===== config.mk =====
export PLATFORM = ihp-sg13g2
export DESIGN_NAME = uart_byte_tx
export DESIGN_NICKNAME = d
export VERILOG_FILES = /design/src/rtl/uart_byte_tx.sv
export SDC_FILE = /design/constraint.sdc
export NUM_CORES = 1
export LEC_CHECK = 0
export BUFFER_PORTS_ARGS = -buffer_cell sg13g2_buf_2
export CAP_MARGIN = 0
export CORE_ASPECT_RATIO = 1.1
export CORE_MARGIN = 20
export CORE_UTILIZATION = 55
export DETAILED_ROUTE_END_ITERATION = 16
export PLACE_DENSITY = 0.75
export SETUP_SLACK_MARGIN = 0.2
export SYNTH_ARGS = -nofsm -noshare
export SYNTH_HDL_FRONTEND = slang
export SYNTH_SLANG_ARGS = --single-unit
export TNS_END_PERCENT = 50

===== constraint.sdc =====
create_clock -name clk -period 1.75 [get_ports clk]
set_input_delay 0.35 -clock clk [delete_from_list [all_inputs] [get_ports clk]]
set_output_delay 0.35 -clock clk [all_outputs]
set_load 0.01 [all_outputs]

===== src/rtl/uart_byte_tx.sv =====
// Byte-wide UART transmitter: LSB-first frame with optional parity and 1 or 2 stop bits.
// One frame in flight; requests that arrive while busy are dropped and flagged.
module uart_byte_tx #(
  parameter int BAUD_DIV  = 434,
  parameter int PARITY    = 0,
  parameter int STOP_BITS = 1
) (
  input  logic       clk,
  input  logic       reset,
  input  logic [7:0] write_data,
  input  logic       write_en,
  output logic       tx,
  output logic       tx_busy,
  output logic       tx_done,
  output logic       overrun
);

  typedef enum logic [2:0] {
    ST_IDLE   = 3'd0,
    ST_START  = 3'd1,
    ST_DATA   = 3'd2,
    ST_PARITY = 3'd3,
    ST_STOP   = 3'd4
  } state_t;

  localparam logic [15:0] BAUD_LAST = 16'(BAUD_DIV - 1);
  localparam logic [2:0]  STOP_LAST = 3'(STOP_BITS - 1);
  localparam logic        PAR_ODD   = (PARITY == 1);
  localparam logic        PAR_EN    = (PARITY != 0);

  state_t      state_reg, state_next;
  logic [15:0] baud_reg, baud_next;
  logic [2:0]  bit_reg, bit_next;
  logic [7:0]  shift_reg, shift_next;
  logic        parity_reg, parity_next;
  logic        tx_reg, tx_next;
  logic        done_reg, done_next;
  logic        overrun_reg, overrun_next;
  logic        baud_end;

  always_ff @(posedge clk) begin
    if (reset) begin
      state_reg   <= ST_IDLE;
      baud_reg    <= '0;
      bit_reg     <= '0;
      shift_reg   <= '0;
      parity_reg  <= 1'b0;
      tx_reg      <= 1'b1;
      done_reg    <= 1'b0;
      overrun_reg <= 1'b0;
    end else begin
      state_reg   <= state_next;
      baud_reg    <= baud_next;
      bit_reg     <= bit_next;
      shift_reg   <= shift_next;
      parity_reg  <= parity_next;
      tx_reg      <= tx_next;
      done_reg    <= done_next;
      overrun_reg <= overrun_next;
    end
  end

  assign baud_end = (baud_reg == BAUD_LAST);

  always_comb begin
    state_next   = state_reg;
    baud_next    = baud_reg;
    bit_next     = bit_reg;
    shift_next   = shift_reg;
    parity_next  = parity_reg;
    done_next    = 1'b0;
    overrun_next = 1'b0;

    if (state_reg != ST_IDLE) begin
      overrun_next = write_en;
      baud_next    = baud_end ? 16'd0 : baud_reg + 16'd1;
    end

    case (state_reg)
      ST_IDLE: begin
        if (write_en) begin
          state_next  = ST_START;
          shift_next  = write_data;
          parity_next = (^write_data) ^ PAR_ODD;
          baud_next   = '0;
          bit_next    = '0;
        end
      end
      ST_START: begin
        if (baud_end) state_next = ST_DATA;
      end
      ST_DATA: begin
        if (baud_end) begin
          shift_next = {1'b0, shift_reg[7:1]};
          bit_next   = bit_reg + 3'd1;
          if (bit_reg == 3'd7) begin
            bit_next   = '0;
            state_next = PAR_EN ? ST_PARITY : ST_STOP;
          end
        end
      end
      ST_PARITY: begin
        if (baud_end) state_next = ST_STOP;
      end
      ST_STOP: begin
        // bit_reg counts stop bits so two-stop frames reuse the same baud timer
        if (baud_end) begin
          if (bit_reg == STOP_LAST) begin
            state_next = ST_IDLE;
            bit_next   = '0;
            done_next  = 1'b1;
          end else begin
            bit_next = bit_reg + 3'd1;
          end
        end
      end
      default: begin
        state_next = ST_IDLE;
        baud_next  = '0;
        bit_next   = '0;
      end
    endcase

    // Line level is derived from the upcoming state so tx stays a clean flop output
    case (state_next)
      ST_START:  tx_next = 1'b0;
      ST_DATA:   tx_next = shift_next[0];
      ST_PARITY: tx_next = parity_reg;
      default:   tx_next = 1'b1;
    endcase
  end

  assign tx      = tx_reg;
  assign tx_busy = (state_reg != ST_IDLE);
  assign tx_done = done_reg;
  assign overrun = overrun_reg;

endmodule


# Word-level counts from Yosys, hierarchy flattened
# Index checks and enable logic that the tools add are counted.
word_totals:
  reg_bits: 34
  latchBits: 0
  ram_bits: 0
  mem_bits_ro: 0
  in_bits: 11
  n_memories: 0
classes:
  add_sub_neg: 2
  mul: 0
  n_div: 0
  order_cmp: 0
  eq_ne: 12
  shift: 0
  n_mux: 23
  n_bitwise: 4
  n_reduce_logical: 12
ops:
  columns: ["cell", "count"]
  rows:
  - ["$mux W16", 3]
  - ["$mux W3", 12]
  - ["$pmux W16 S2", 1]
  - ["$add A16 B1 Y16 const B", 1]
  - ["$eq A16 B9 Y1 const B", 1]
  - ["$mux W8", 2]
  - ["$pmux W8 S2", 1]
  - ["$pmux W3 S5", 1]
  - ["$eq A3 B2 Y1 const B", 4]
  - ["$pmux W3 S4", 1]
  - ["$reduce_xor A8 Y1", 1]
  - ["$eq A3 B1 Y1 const B", 2]
  - ["$eq A3 B3 Y1 const B", 2]
  - ["$logic_not A3 Y1", 2]
  - ["$ne A2 B2 Y1 const B", 3]
  - ["$not A1 Y1", 4]
  - ["$reduce_and A4 Y1", 1]
  - ["$reduce_or A2 Y1", 2]
  - ["$reduce_or A4 Y1", 1]
  - ["$add A3 B1 Y3 const B", 1]
  - ["$pmux W1 S3", 1]
  - ["$reduce_and A3 Y1", 1]
  - ["$reduce_bool A3 Y1", 1]
  - ["$reduce_or A3 Y1", 1]
  - ["other kinds (3)", 3]

# Depth between registers and ports, before layout
# Gate-level depths: netlist of the first run.
logic_depth:
  word_depth: 6
  ltp_mapped: 7

# Worst setup path before layout of the first run
# OpenSTA, ideal clock, no wires.
synth_path:
  kind: "flip-flop to flip-flop"
  start: "reg baud_reg[1]"
  end: "reg tx_reg, in the netlist tx"
  setup_time_ps: 126
  t_arrival_ps: 1015
  slack_ps: 608
  stages_incl_launch_ff: 7
  n_path_buf: 1
  period_less_slack_ps: 1142
  cell_sequence: "dfrbpq_1 > nor4_1 > and4_1 > nand3_1 > buf_2 > a221oi_1 > o21ai_1"
synth_between:
  elab_chain_len: 5
  word_cells_on_any_way: 12
  cone_classes: "eq/ne (4); mux (8)"
synth_lines:
  columns: ["item", "line", "rtl"]
  rows:
  - ["from (decl)", "32", "logic [15:0] baud_reg, baud_next;"]
  - ["from (signal assigned)", "53", "baud_reg <= baud_next;"]
  - ["$eq A16 B9 Y1 *", "63", "assign baud_end = (baud_reg == BAUD_LAST);"]
  - ["$mux W3, on equally long branches", null, null]
  - ["$pmux W3 S5", "79", "case (state_reg)"]
  - ["$eq A3 B2 Y1 or $eq A3 B1 Y1 (tied branches)", "125", "case (state_next)"]
  - ["$pmux W1 S3 *", "125", null]
  - ["to (signal assigned)", "57", "tx_reg <= tx_next;"]
  - ["to (decl)", "36", "logic tx_reg, tx_next;"]
# Mark *: on every way between the ends. The rest lies on a longest branch, timed or not. The select of a mux whose other input is x is not followed.
# A chain may end at the register's enable or synchronous reset.

# Worst setup path in the final report of the first run
layout_path:
  start: "reg state_reg[1]"
  end: "out tx_busy"
layout_between:
  elab_chain_len: 1
layout_lines:
  columns: ["item", "line", "rtl"]
  rows:
  - ["from (decl)", "31", "state_t state_reg, state_next;"]
  - ["from (signal assigned)", "52", "state_reg <= state_next;"]
  - ["$reduce_bool A3 Y1", "134", "assign tx_busy = (state_reg != ST_IDLE);"]
  - ["to (decl)", "13", "output logic tx_busy,"]
# No other way between the ends.

==> impl_results.md, run 1 <==
- Max clock buf depth: 2
- Die ar.: between 15000 and 20000 um^2
- Synthesized cell area: around 3800 um^2
- Power Density: approximately 370 nW/um^2
- Clock root buffer: buf_4
- Final wirelength: about 6600 um
- Critical-path top delay cell: nor3_2
- Critical Path AT: between 1 and 1.5 ns
- Initial antenna violation count: 0
- Setup CP Type: reg -> out
- Vias in the first global route: roughly 1900
- Worst Skew: about 0.004 ns
- Total Nets Final: approximately 330
- CTS tree: built
- Setup WS post-layout: 0.323 ns
- Status: completed
- Syn Area/Cell: 15.0 um^2
- Worst-path clk slew: 0.04 ns
- Simple-gate area share of the yosys netlist: 0.324
- Die height: 127 um
- Pins over their fanout limit: 0
- Critical Path End: tx_busy
- Final global-route overflow total: 0
- Final hold vios: 0
- Post-DP HPWL: around 5000 um
- Synth top area share: 0.437
- Share of layout cells above drive strength 1: 0.0940
- Synth area leader: dfrbpq_1
- Hold buffer count at cts: 0
- Max reg flops: 16
- Sw power: ~0.27 mW
- First-pass GRT wire length: ~11000 um
- Post-synthesis compound-gate area fraction: 0.126
- WP buf/inv: 3
- Worst skew pair latency: 0.22 ns
- Crit. Startpoint: state_reg[1]
- Remaining DRCs: 0
- Reg2reg setup slack: roughly 0.37 ns
- Gate power share: 0.077
- Post-CTS Setup Inserts: 0
- Worst Path Max Fanout: 6
- Worst path required time: around 1.4 ns
- Synth area leaders: dfrbpq_1, nor2_1, a21oi_1
- Relative slew slack: 0.877
- Cell Chain, Critical Path: nor3_2, inv_2, buf_1, buf_2
- Maxcap violations: 0
- Critical path depth: 4
- Netlist cell types: 34
- Worst reg2reg path endpoint: shift_reg[2]
- Pin count of the biggest net entering global routing: 9
- Clock power share: 0.241
- Tap cells: 0
- Sequential share of the synthesized area: 0.437
- Setup TNS: 0 ns
- Maximum clock rate: roughly 700 MHz
- FF-to-FF Start: baud_reg[1]
- Post-synthesis register bit count: 34
- Num rows: 22
- Routability cong.: just under 0.5
- H-tree levels: 3
- Worst stage delay on the critical path: about 0.26 ns
- Dpl ws: between 0.3 and 0.4 ns
- Mean number of vias per cell: slightly below 6
- HP Class: in -> reg
- Worst-margin pin slew: between 0.3 and 0.4 ns
- DR iter-0 viols: roughly 110
- Core area: between 6000 and 7000 um^2
- Largest family of logic cells by synthesized area: simple AND/OR/NAND/NOR gates
- Die X-Extent: 119 um
- Min cycle time layout: about 1.4 ns
- Sink Count: 34
- Reg power frac: 0.682
- Net Sw Frac: 0.171
- Drt first pass iters: 4
- Num CTS Buffers: 9
- Post-CTS sizing: 0
- RSZ-0062 raised after global routing: false
- Top delay family on crit path: buffers and inverters
- Synth warn: 1
- Antenna Cells: 0
- Total track usage: 0.0645
- Drt wl/cell: around 20 um
- Final setup vio count: 0
- Max VDD drop: around 5400 uV
- Post-DRT Antenna Nets: 0
- Buffers on Ports: 14
- Fraction of the cycle the final worst path needs: 0.815
- Filler cells: 356
- CP endpoint kind: output port
- Initial core utilization: 0.579
- Internal power: about 1.3 mW
- Mux cell area share after synthesis: 0.00952
- P&R area growth vs syn: 13.5%
- Cells after synthesis: 254
- Leak pwr: roughly 150 nW
- # IOs: 15
- Max-slew violations: 0
- Vias: around 1900
- Startpoint Class: register
- R2R cell count: 5
- XOR/XNOR Fraction of Synth Area: 0.0533
[cell families (layout without fill, tap and decap cells)]
| family | Yosys count | in the layout |
|---|---|---|
| AND/OR/NAND/NOR | 131 | 131 |
| AO/OA/AOI/OAI | 48 | 48 |
| flip-flops | 34 | 34 |
| buffers and inverters | 24 | 56 |
| XOR/XNOR | 14 | 14 |
| multiplexers | 2 | 2 |
| other | 1 | 34 |
[power by group through the flow]
stage / sequential (mW) / clock [mW] / combinational (mW)
2_1_floorplan: 1.09 / 0 / 0.0902
3_3_place_gp: 1.09 / 0 / 0.119
3_5_place_dp: 1.09 / 0 / 0.120
4_1_cts: 1.08 / 0.398 / 0.120
5_1_grt: 1.08 / 0.434 / 0.136
6_report: 1.08 / 0.382 / 0.123
[worst min path at each step]
stage | start | endpoint | depth (start not counted)
final | reset | state_reg[2] | 2
after global routing | reset | state_reg[2] | 2
after CTS | reset | state_reg[2] | 2
after detailed placement | shift_reg[6] | shift_reg[6] | 2
after global placement | shift_reg[1] | shift_reg[1] | 2
after floorplan | shift_reg[1] | shift_reg[1] | 2
[through the flow]
stage,hold WS (ns),utilization,area (um^2),std cells,total power [mW]
after global routing,0.265,0.657,4330,319,1.65
after detailed placement,0.297,0.632,4160,304,1.21
after global placement,0.292,0.632,4160,304,1.21
after CTS,0.274,0.657,4330,319,1.60
final,0.284,0.657,4330,319,1.59
after floorplan,0.282,-,4050,287,1.18
[metal layers]
metal | GRT usage | share of wire | wire length (um) | vias up
Metal3 | 0.103 | 0.45 | 2930 | 31
Metal4 | 0 | 0.025 | 166 | 3
Metal5 | 0 | 0.0037 | 24 | -
Metal2 | 0.162 | 0.53 | 3450 | 851
Metal1 | - | - | - | 1016
[worst reg2reg max path, stage by stage, from the launching register on]
cell,delay (ns)
dfrbpq_1,0.22
nor4_1,0.22
nand4_1,0.29
nor4_2,0.33
a22oi_1,0.12
a21oi_1,0.08
[placed cells by master (no fill, tap or decap), types with 3 or more instances in the layout]
cell type,n
nor4_1,8
inv_1,20
buf_4,9
a21oi_1,21
buf_2,14
and4_1,4
nand3_1,14
a22oi_1,12
o21ai_1,10
xnor2_1,12
nand4_1,6
nand2b_1,8
dfrbpq_1,34
nor3_1,12
nor2_1,28
or3_1,3
and2_1,7
nand2_1,24
buf_1,12
tiehi,34
or4_1,4
a221oi_1,3
nand3b_1,3
[synth_stat cells, drive strengths merged]
cell	n
and3	2
and4	4
or4	4
a21o	2
mux2	2
nor3	13
nor4	10
tiehi	1
buf	9
dfrbpq	34
nand3b	3
nor2	30
and2	7
xor2	2
a221oi	3
nand3	14
nand2b	9
xnor2	12
nand2	24
o21ai	10
nor2b	1
or3	3
a22oi	12
a21oi	21
inv	15
or2	1
nand4	6
[cell type report]
class	instances	area, um^2	share of cell area
clock buffers	9	131	0.0302
clock inverters	6	32.7	0.00755
inverters	15	83.5	0.0193
multi-input cells	195	1950	0.452
flip-flops and latches	34	1670	0.385
tie cells	34	247	0.0570
repair buffers	26	214	0.0495
No activity file was read; power rests on OpenSTA's default activity.
==> inputs of run 2 (changes only) <==
Clock period 1.75 ns to 1.5 ns, I/O delays scaled along.
==> run 2 against run 1 <==
Against the previous run: sequential power up 17%; global-route usage increased by 0.12 points; sequential cell count is the same; register-to-register slack worse by 0.17 ns; largest power group unchanged; setup slack got worse by 0.12 ns; critical path depth increased by 2; largest cell class unchanged.
==> impl_results.md, run 2 (same netlist as run 1, synthesis figures left out) <==
- Post-DRT Antenna Nets: 0
- # IOs: 15
- CP endpoint kind: register
- Sink Count: 34
- Share of layout cells above drive strength 1: 0.119
- Antenna Cells: 0
- Initial antenna violation count: 0
- P&R area growth vs syn: 16.4%
- Post-DP HPWL: ~5200 um
- RSZ-0062 raised after global routing: true
- Reg2reg setup slack: roughly 0.20 ns
- Worst-path clk slew: 0.04 ns
- Final global-route overflow total: 0
- Total track usage: 0.0657
- First-pass GRT wire length: about 11000 um
- Num CTS Buffers: 9
- Routability cong.: between 0.4 and 0.5
- Max-slew violations: 0
- Fraction of the cycle the final worst path needs: 0.864
- Mean number of vias per cell: between 5 and 6
- Remaining DRCs: 0
- Max VDD drop: 3360 uV
- Drt wl/cell: 20.8 um
- Initial core utilization: 0.579
- Die height: between 100 and 150 um
- Filler cells: about 360
- Worst-margin pin slew: approximately 0.28 ns
- Maxcap violations: 0
- CTS tree: built
- Maximum clock rate: between 700 and 800 MHz
- HP Class: in -> reg
- Design Power: ~1.9 mW
- Setup WS post-layout: 0.204 ns
- Max reg flops: 16
- Die ar.: between 15000 and 20000 um^2
- Worst path required time: 1.59 ns
- Pin count of the biggest net entering global routing: 9
- Critical Path AT: between 1 and 1.5 ns
- Total Nets Final: roughly 330
- Status: completed
- Die X-Extent: roughly 120 um
- Min cycle time layout: between 1 and 1.5 ns
- Register Area: approximately 1700 um^2
- Buffers on Ports: 14
- Area of the multi-input gates: approximately 2000 um^2
- Hold buffer count at cts: 0
- Power Density: between 400 and 500 nW/um^2
- Leading cell types in the layout, fill and taps excluded: dfrbpq_1, tiehi, nor2_1
- Worst Skew: 0.00485 ns
- Vias in the first global route: between 1500 and 2000
- Startpoint Class: register
- Setup CP Type: reg -> reg
- Util after Layout: 0.674
- H-tree levels: 3
- Min Hold Slack: between 0.2 and 0.25 ns
- Tap cells: 0
- Dpl ws: 0.135 ns
- Leak pwr: approximately 150 nW
- Final setup vio count: 0
- Worst skew pair latency: between 0.2 and 0.25 ns
- Setup TNS: 0 ns
- Max clock buf depth: 2
- Num rows: 22
- Pins over their fanout limit: 0
- Relative slew slack: 0.887
- Final wirelength: a little under 7000 um
- Final hold vios: 0
- Worst Path Max Fanout: 6
- Clock root buffer: buf_4
- Vias: 1939
- DR iter-0 viols: 112
- Core area: approximately 6600 um^2
- Drt first pass iters: 4
==> run 2: area by class of cell <==
class | instances | area share
Clock buffer | 9 | 0.0294
Clock inverter | 6 | 0.00736
Timing Repair Buffer | 34 | 0.0630
Multi-Input combinational cell | 195 | 0.451
Sequential cell | 34 | 0.375
Inverter | 15 | 0.0188
Tie cell | 34 | 0.0556
==> run 2: what timing repair did <==
item | CTS | global route
endpoints found under the setup margin | 8 | 22
pin swaps | 2 | 5
cloned | 0 | 0
gates resized for setup | 0 | 6
setup buffers | 2 | 5
==> run 2: path summary, 6_finish.rpt <==
check	from	to	depth (start not counted)
min reg2reg	shift_reg[7]	shift_reg[7]	2
max	baud_reg[3]	baud_reg[15]	6
min	reset	parity_reg	2
max reg2reg	baud_reg[3]	baud_reg[15]	6
==> run 2: metal layers <==
layer	up-vias	wire, um	GRT usage
Metal1	1033	-	-
Metal2	866	3630	0.172
Metal5	-	0	0
Metal3	40	2970	0.101
Metal4	0	189	0
==> run 2: through the flow <==
| stage | area [um^2] | cells |
|---|---|---|
| 6_report | 4440 | 327 |
| 5_1_grt | 4440 | 327 |
| 4_1_cts | 4350 | 322 |
| 3_5_place_dp | 4170 | 305 |
| 3_3_place_gp | 4170 | 305 |
| 2_1_floorplan | 4050 | 287 |
==> run 2: power by group <==
| group | total (mW) | internal, mW | switching, mW |
|---|---|---|---|
| Sequential | 1.26 | 1.25 | 0.0103 |
| Clock | 0.449 | 0.231 | 0.217 |
| Combinational | 0.147 | 0.0520 | 0.0953 |
==> run 2: critical path: stages (launching register included) <==
cell	delay, ns
dfrbpq_1	0.25
nand4_1	0.15
buf_2	0.12
nand2b_2	0.17
nor4_1	0.20
mux2_1	0.20
a21oi_1	0.07
